[config.mk]
export PLATFORM = ihp-sg13g2
export DESIGN_NAME = outputc
export DESIGN_NICKNAME = d
export VERILOG_FILES = /design/src/rtl/outputc_pkg.sv /design/src/rtl/outputc_rrarb.sv /design/src/rtl/outputc.sv
export SDC_FILE = /design/constraint.sdc
export NUM_CORES = 1
export LEC_CHECK = 0
export ABC_AREA = 1
export BUFFER_PORTS_ARGS = -buffer_cell sg13g2_buf_2
export CORE_UTILIZATION = 33
export DETAILED_ROUTE_END_ITERATION = 8
export RECOVER_POWER = 50
export SLEW_MARGIN = 0
export SYNTH_ARGS = -nofsm -noshare
export SYNTH_HDL_FRONTEND = slang
export SYNTH_SLANG_ARGS = --single-unit
[constraint.sdc]
create_clock -name clk -period 5.1 [get_ports clk]
set_input_delay 1.02 -clock clk [delete_from_list [all_inputs] [get_ports clk]]
set_output_delay 1.02 -clock clk [all_outputs]
set_load 0.01 [all_outputs]
[src/rtl/outputc_pkg.sv]
// Shared widths, flit type codes and FSM state type for the router output channel.
package outputc_pkg;

    localparam int DATAW    = 31;
    localparam int VCHW     = 1;
    localparam int VCH      = 3;
    localparam int PORTW    = 2;
    localparam int TYPE_MSB = 31;
    localparam int TYPE_LSB = 30;

    localparam int unsigned NIN  = 5;
    localparam int unsigned PTRW = 3;

    localparam logic [TYPE_MSB-TYPE_LSB:0] TYPE_BODY     = 2'b00;
    localparam logic [TYPE_MSB-TYPE_LSB:0] TYPE_HEAD     = 2'b01;
    localparam logic [TYPE_MSB-TYPE_LSB:0] TYPE_TAIL     = 2'b10;
    localparam logic [TYPE_MSB-TYPE_LSB:0] TYPE_HEADTAIL = 2'b11;

    localparam logic Enable  = 1'b1;
    localparam logic Disable = 1'b0;

    typedef enum logic {
        ST_IDLE,
        ST_BUSY
    } state_t;

    function automatic logic is_tail(input logic [DATAW:0] flit);
        logic [TYPE_MSB-TYPE_LSB:0] ftype;
        ftype = flit[TYPE_MSB:TYPE_LSB];
        return (ftype == TYPE_TAIL) || (ftype == TYPE_HEADTAIL);
    endfunction

endpackage

[src/rtl/outputc_rrarb.sv]
// Combinational round-robin arbiter: first requester at or after ptr, modulo 5.
module rrarb
    import outputc_pkg::*;
(
    input  logic [NIN-1:0]  req,
    input  logic [PTRW-1:0] ptr,
    output logic [NIN-1:0]  gnt,
    output logic [PTRW-1:0] winner
);

    always_comb begin
        logic            found;
        logic [PTRW-1:0] idx;
        gnt    = '0;
        winner = '0;
        found  = 1'b0;
        idx    = '0;
        for (int unsigned i = 0; i < NIN; i++) begin
            idx = PTRW'((32'(ptr) + i) % NIN);
            if (!found && req[idx]) begin
                found       = 1'b1;
                gnt[idx]    = 1'b1;
                winner      = idx;
            end
        end
    end

endmodule

[src/rtl/outputc.sv]
// Mesh router output channel: round-robin packet-locked switch arbitration and flit forwarding.
// Define OUTC_OREG_EN to register odata/ovalid/ovch (one cycle later); otherwise they are combinational.
module outputc
    import outputc_pkg::*;
#(
    parameter int ROUTERID = 0,
    parameter int PORTID   = 0
) (
    input  logic             clk,
    input  logic             rst_,
    input  logic             req_0,
    input  logic             req_1,
    input  logic             req_2,
    input  logic             req_3,
    input  logic             req_4,
    input  logic [PORTW:0]   port_0,
    input  logic [PORTW:0]   port_1,
    input  logic [PORTW:0]   port_2,
    input  logic [PORTW:0]   port_3,
    input  logic [PORTW:0]   port_4,
    input  logic [DATAW:0]   idata_0,
    input  logic [DATAW:0]   idata_1,
    input  logic [DATAW:0]   idata_2,
    input  logic [DATAW:0]   idata_3,
    input  logic [DATAW:0]   idata_4,
    input  logic             ivalid_0,
    input  logic             ivalid_1,
    input  logic             ivalid_2,
    input  logic             ivalid_3,
    input  logic             ivalid_4,
    input  logic [VCHW:0]    ivch_0,
    input  logic [VCHW:0]    ivch_1,
    input  logic [VCHW:0]    ivch_2,
    input  logic [VCHW:0]    ivch_3,
    input  logic [VCHW:0]    ivch_4,
    output logic             grt_0,
    output logic             grt_1,
    output logic             grt_2,
    output logic             grt_3,
    output logic             grt_4,
    output logic [DATAW:0]   odata,
    output logic             ovalid,
    output logic [VCHW:0]    ovch,
    input  logic [VCH:0]     irdy,
    output logic [VCH:0]     ordy,
    output logic [VCH:0]     olck
);

    if (PORTID < 0 || PORTID >= int'(NIN) || ROUTERID < 0) begin : g_cfg_check
        $error("outputc: PORTID must be 0..4 and ROUTERID non-negative");
    end

    localparam logic [PORTW:0] MY_PORT = (PORTW+1)'(PORTID);

    logic [DATAW:0]  data_arr [NIN];
    logic [VCHW:0]   vch_arr  [NIN];
    logic [PORTW:0]  port_arr [NIN];
    logic [NIN-1:0]  req_raw;
    logic [NIN-1:0]  ivalid_vec;
    logic [NIN-1:0]  req_vec;
    logic [NIN-1:0]  grt_vec;
    logic [NIN-1:0]  arb_gnt;
    logic [PTRW-1:0] arb_winner;

    state_t          state, state_nxt;
    logic [PTRW-1:0] owner;
    logic [PTRW-1:0] ptr;
    logic [VCHW:0]   ovc;

    logic            accept;
    logic [DATAW:0]  flit_data;
    logic [VCHW:0]   flit_vch;

    assign data_arr   = '{idata_0, idata_1, idata_2, idata_3, idata_4};
    assign vch_arr    = '{ivch_0, ivch_1, ivch_2, ivch_3, ivch_4};
    assign port_arr   = '{port_0, port_1, port_2, port_3, port_4};
    assign req_raw    = {req_4, req_3, req_2, req_1, req_0};
    assign ivalid_vec = {ivalid_4, ivalid_3, ivalid_2, ivalid_1, ivalid_0};

    always_comb begin
        req_vec = '0;
        for (int unsigned i = 0; i < NIN; i++) begin
            req_vec[i] = req_raw[i] && (port_arr[i] == MY_PORT);
        end
    end

    rrarb u_rrarb (
        .req    (req_vec),
        .ptr    (ptr),
        .gnt    (arb_gnt),
        .winner (arb_winner)
    );

    // Grant and lock are decoded from state so an async reset clears them at once.
    always_comb begin
        state_nxt = state;
        grt_vec   = '0;
        olck      = '0;
        accept    = Disable;
        case (state)
            ST_IDLE: begin
                if (|arb_gnt) state_nxt = ST_BUSY;
            end
            ST_BUSY: begin
                grt_vec[owner] = irdy[ovc];
                olck[ovc]      = Enable;
                accept         = ivalid_vec[owner] && irdy[ovc];
                if (accept && is_tail(data_arr[owner])) state_nxt = ST_IDLE;
            end
            default: state_nxt = ST_IDLE;
        endcase
    end

    always_ff @(posedge clk or negedge rst_) begin
        if (!rst_) begin
            state <= ST_IDLE;
            owner <= '0;
            ptr   <= '0;
            ovc   <= '0;
        end else begin
            state <= state_nxt;
            if (state == ST_IDLE && (|arb_gnt)) begin
                owner <= arb_winner;
                ptr   <= (arb_winner == PTRW'(NIN - 1)) ? '0 : arb_winner + 3'd1;
                ovc   <= vch_arr[arb_winner];
            end
        end
    end

    assign flit_data = accept ? data_arr[owner] : '0;
    assign flit_vch  = accept ? ovc : '0;

`ifdef OUTC_OREG_EN
    always_ff @(posedge clk or negedge rst_) begin
        if (!rst_) begin
            odata  <= '0;
            ovalid <= 1'b0;
            ovch   <= '0;
        end else begin
            odata  <= flit_data;
            ovalid <= accept;
            ovch   <= flit_vch;
        end
    end
`else
    assign odata  = flit_data;
    assign ovalid = accept;
    assign ovch   = flit_vch;
`endif

    assign {grt_4, grt_3, grt_2, grt_1, grt_0} = grt_vec;
    assign ordy = irdy;

endmodule

## After elaboration in Yosys (flattened, before gate mapping)

Index checks and enable logic that the tools add are counted.

- $add $sub $neg: 5
- Div/mod/pow operators: 5
- $lt $le $gt $ge: 16
- Equal/unequal tests: 3
- Multiplexer cells: 57
- Bitwise gates (word level): 8
- Reduce and logical (&&, ||, !) cells: 30

Operator list:

| cell | count |
|---|---|
| 32-bit by 3-bit remainder unit with 32-bit output, second input constant | 4 |
| 32-bit binary-select mux with 3-bit select | 1 |
| 32-bit 2-to-1 mux | 3 |
| 3-bit by 3-bit remainder unit with 32-bit output, second input constant | 1 |
| 5-bit 2-to-1 mux | 6 |
| 3-bit by 4-bit < comparator with 1-bit output, second input constant | 6 |
| 1-bit 2-to-1 mux | 21 |
| 5-bit bitwise OR | 4 |
| 1-bit logical AND | 19 |
| 1-bit binary-select mux with 3-bit select | 6 |
| 1-bit demux with 3-bit select | 6 |
| 3-bit by 1-bit >= comparator with 1-bit output, second input constant | 6 |
| 3-bit 2-to-1 mux | 6 |
| 3-bit zero test | 5 |
| 3-bit by 2-bit adder with 4-bit output, second input constant | 2 |
| 4-bit >= comparator, second input constant | 2 |
| 3-bit inverter with 4-bit output | 2 |
| 2-bit binary-select mux with 3-bit select | 1 |
| 2-bit 2-to-1 mux | 3 |
| 5-bit bitwise AND | 1 |
| 5-bit OR reduction | 1 |
| 3-bit by 1-bit adder with 4-bit output, second input constant | 1 |
| 3-bit by 3-bit adder with 4-bit output, second input constant | 1 |
| 2-bit equality test, second input constant | 2 |
| other kinds (11) | 14 |

- Register bits after elaboration: 9
- Bits of input ports: 201
- Output and inout port bits: 48

## Logic depth before layout (Yosys ltp)

- Word-level depth: 21
- Mapped depth: 22
- Mapped depth without buffers: 21

## By module

A second synthesis with hierarchy kept.

- Cells, all modules: 447
- Area, all modules: 4341.2 µm²

By module, submodules not included:

| module | instances | cells an instance | area each (µm²) | sequential area each (µm²) |
|---|---|---|---|---|
| outputc | 1 | 298 | 3076.6 | 440.9 |
| rrarb | 1 | 149 | 1264.6 | 0.0 |

## Worst setup path before layout

Ideal clock, no wire load.

- Path type: input -> output
- From: input port irdy[3]
- To: output port odata[10]
- Data arrival time: 1.741 ns
- Slack: 2.339 ns
- Stages: 8
- Path buffers: 2
- Cells stage by stage: nand3_1 -> nand3_1 -> a21oi_1 -> nor2_1 -> nand2_1 -> buf_1 -> buf_1 -> nor2b_1

- Longest elaborated chain between the ends: 5

RTL lines:

| element | RTL line | text |
|---|---|---|
| from (decl) | outputc.sv:44 | `input logic [VCH:0] irdy,` |
| 1-bit binary-select mux with 2-bit select | outputc.sv:107 | `accept = ivalid_vec[owner] && irdy[ovc];` |
| 1-bit 2-to-1 mux (not written as such) | outputc.sv:107 |  |
| 1-bit logical AND | outputc.sv:107 |  |
| 1-bit 2-to-1 mux | outputc.sv:100 | `case (state)` |
| 32-bit 2-to-1 mux | outputc.sv:130 | `assign flit_data = accept ? data_arr[owner] : '0;` |
| to (decl) | outputc.sv:41 | `output logic [DATAW:0] odata,` |

No other way between the ends. The select of a mux whose other input is x is not followed.

## Worst setup path after layout

- From: input port irdy[3]
- To: output port odata[18]

Same word-level chain as after synthesis.

==> flow_summary_export.csv <==
group,metric,value,unit
timing,timing.hold.ws,0.341,ns
detailed_routing,drt-total-wl,21.1,mm
synth,ys_seq_elements,9,
worst_setup_path,path_cells,"buf_2, nand3_1, nand3_1, a21oi_1, nor2_1, nand2_1, buf_1, buf_1, buf_1, nor2b_1, buf_2",
detailed_routing,drcViolationCount,0,
power,p_leak,548,nW
power,ir_drop,3660,uV
run_status,status,"finished clean",
synth,synth_cell_types,25,
worst_setup_path,crit_fanout,8,
synth,syn_area,0.00535,mm^2
floorplan,die_area,0.0263,mm^2
place,gp_congestion,0.557,
worst_setup_path,cpMaxStageDelayCell,"buf_1",
finish,fin_nets,1040,
hold_path,hold_start,"owner[1]",
clock_tree,clk_latency,0.17,ns
timing,hold_viol,0,
worst_setup_path,crit_path_end_kind,"output port",
clock_tree,hold_buffers,0,
clock_tree,cts-buffers-inserted,3,
synth,syn_avg_cell_area,9.14,um^2
synth,synthesis.nets,786,
worst_setup_path,r2r_start,"ptr[2]",
clock_tree,post_cts_resized,0,
timing,setup_viol_count_final,0,
clock_tree,clkTransAtPathRegs,0.04,ns
synth,synth_simple_gate_area_share,75.0,%
worst_setup_path,cp_slowest_stage_delay,0.21,ns
global_route,grt_usage,10.2,%
synth,synth_warnings,1,
place,hpwl,18.8,mm
synth,synth_compound_area_share,4.68,%
place,portBuffers,248,
power,netSwitchingFraction,55.0,%
worst_setup_path,cp_common_cell,"buf_1",
hold_path,hold_class,"flop to flop",
floorplan,nWellTaps,0,
power,clock_power_share,2.6,%
worst_setup_path,ff2ff_path_depth,17,
detailed_routing,initialDrtViolationCount,328,
synth,synth-xor-area-share,0.543,%
clock_tree,clock_path_buffers,2,
timing,tightest_slew,0.507,ns
detailed_routing,drt-pass1-iter-count,5,
clock_tree,cts_setup_buffers,0,
timing,drv_fanout,0,
finish,stdcell_count,838,
finish,drive_gt1_share,29.8,%
timing,maxSlewHeadroom,79.8,%
global_route,antenna_found_initial,0,
synth,synth-seq-area-share,8.25,%
detailed_routing,vias,4562,
detailed_routing,wl_per_cell,25.2,um
worst_setup_path,cp-start-kind,"input pin",
detailed_routing,antenna_left,0,
hold_path,holdPathEnd,"owner[1]",
synth,synth_comb_area_leader,"simple AND/OR/NAND/NOR gates",
global_route,grt_max_degree,9,
finish,area.growth.synth_to_final,40.8,%
timing,fmax,305,MHz
worst_setup_path,critPathKind,"input pin to output port",
global_route,gr-total-overflow,0,
power,power_frac_comb,86.4,%
synth,syn_inst,585,
hold_path,worst_hold_path.num_cells,2,
synth,synth.mux.area_fraction,0,%
timing,post-route-period-util,64.4,%
timing,period_minus_slack,3.28,ns
floorplan,die_w,162,um
worst_setup_path,rrSetupSlack,2.64,ns
timing,tns,0,ns
floorplan,start_util,33.8,%
global_route,grt_pass1_vias,4650,
finish,antenna_cells,0,
place,placed_cells,834,
worst_setup_path,crit_family,"buffers and inverters",
power,powerDensity,196,mW/mm^2
clock_tree,root_buffer,"buf_4",
clock_tree,cts_tree,"built",
floorplan,die_h,162,um
timing,rsz0062_at_grt,"false",
worst_setup_path,critPathBufInv,5,
worst_setup_path,rr_endpoint,"ovc[0]",
power,p_sw,0.000809,W
floorplan,ios,249,
timing,finalMaxSlewViolations,0,
detailed_routing,vias_per_cell,5.44,
power,power_frac_seq,11.0,%
power,cell_internal_pwr,0.000662,W
clock_tree,htree_levels,1,
worst_setup_path,required,4.08,ns
worst_setup_path,crit_start,"irdy[3]",
floorplan,rows,33,
timing,skew,0.00605,ns
worst_setup_path,critPathArrivalTime,2.26,ns
timing,fin_ws,1.82,ns
global_route,grt_pass1_wl,31.5,mm
place,dp_slack,1.83,ns
job,max_cap_violations,0,
floorplan,core,0.0158,mm^2
clock_tree,cts.sinks,9,
[stage by stage]
| stage | instance area, um^2 | util (%) | power, W |
|---|---|---|---|
| after floorplan | 5350 | - | 0.00109 |
| after global placement | 7530 | 47.6 | 0.00142 |
| after detailed placement | 7530 | 47.6 | 0.00144 |
| after CTS | 7580 | 48.0 | 0.00148 |
| after global routing | 7520 | 47.6 | 0.00163 |
| final | 7520 | 47.6 | 0.00147 |
[worst min-delay path, cell delays in order (launching register included)]
cell	delay, ns
dfrbpq_1	0.19
inv_1	0.05
o21ai_1	0.06
[synthesized netlist by cell type (all sizes together)]
library cell | number | share of area, %
o21ai | 11 | 1.9
and2 | 1 | 0.17
nor2b | 38 | 6.6
a22oi | 3 | 0.61
a21o | 1 | 0.24
inv | 44 | 4.6
nand2b | 133 | 23
buf | 41 | 6.9
a21oi | 11 | 2.0
dfrbpq | 9 | 8.2
nor2 | 47 | 6.7
xnor2 | 1 | 0.27
nor4 | 5 | 1.0
nor3 | 11 | 1.9
nand2 | 101 | 15
xor2 | 1 | 0.27
nand3 | 127 | 22
[kinds of logic (layout without fill, tap and decap cells)]
group                  count (synthesis)  in the layout
AO/OA/AOI/OAI                         26             26
XOR/XNOR                               2              2
buffers and inverters                 85            338
AND/OR/NAND/NOR                      463            463
flip-flops                             9              9
[area by class of cell]
type | instances | area (um^2)
timing repair buffer | 290 | 2530
clock buffer | 3 | 43.5
clock inverter | 1 | 5.44
inverter | 44 | 241
fill | 1068 | 8280
sequential | 9 | 441
multi-input combinational | 491 | 4270
[flip-flops by register name, summed over array words and instances, names as in the netlist]
signal	flops
owner	3
ovc	2
state	1
ptr	3
[per-layer routing]
| layer | GRT usage, % | wire [um] | vias to the layer above |
|---|---|---|---|
| Metal1 | - | - | 2367 |
| Metal2 | 24.6 | 10300 | 2050 |
| Metal3 | 17.0 | 9940 | 143 |
| Metal4 | 0.0863 | 832 | 2 |
| Metal5 | 0 | 14 | - |
[how the worst max path moves through the flow]
stage / endpoint / cells past startpoint / slack [ns]
floorplan: odata[10] / 8 / 2.34
global placement: odata[1] / 11 / 1.90
detailed placement: odata[18] / 11 / 1.83
CTS: odata[18] / 11 / 1.83
global route: odata[15] / 11 / 1.68
finish: odata[18] / 11 / 1.82
[power groups by stage]
stage	combinational, W	sequential, W	clock [W]
after global routing	0.00142	0.000167	0.0000426
after CTS	0.00128	0.000164	0.0000391
after floorplan	0.000939	0.000148	0
final	0.00127	0.000162	0.0000386
after global placement	0.00125	0.000164	0
after detailed placement	0.00128	0.000165	0
[layout by cell type, fill, tap and decap left out, drive strengths merged]
cell and instances:
a21o 1, nor3 11, nor4 5, xnor2 1
buf 293, a22oi 3, nor2 47, xor2 1
dfrbpq 9, nor2b 38, nand2 101, nand3 127
inv 45, a21oi 11, and2 1, o21ai 11
nand2b 133
(Power assumes the default switching activity.)
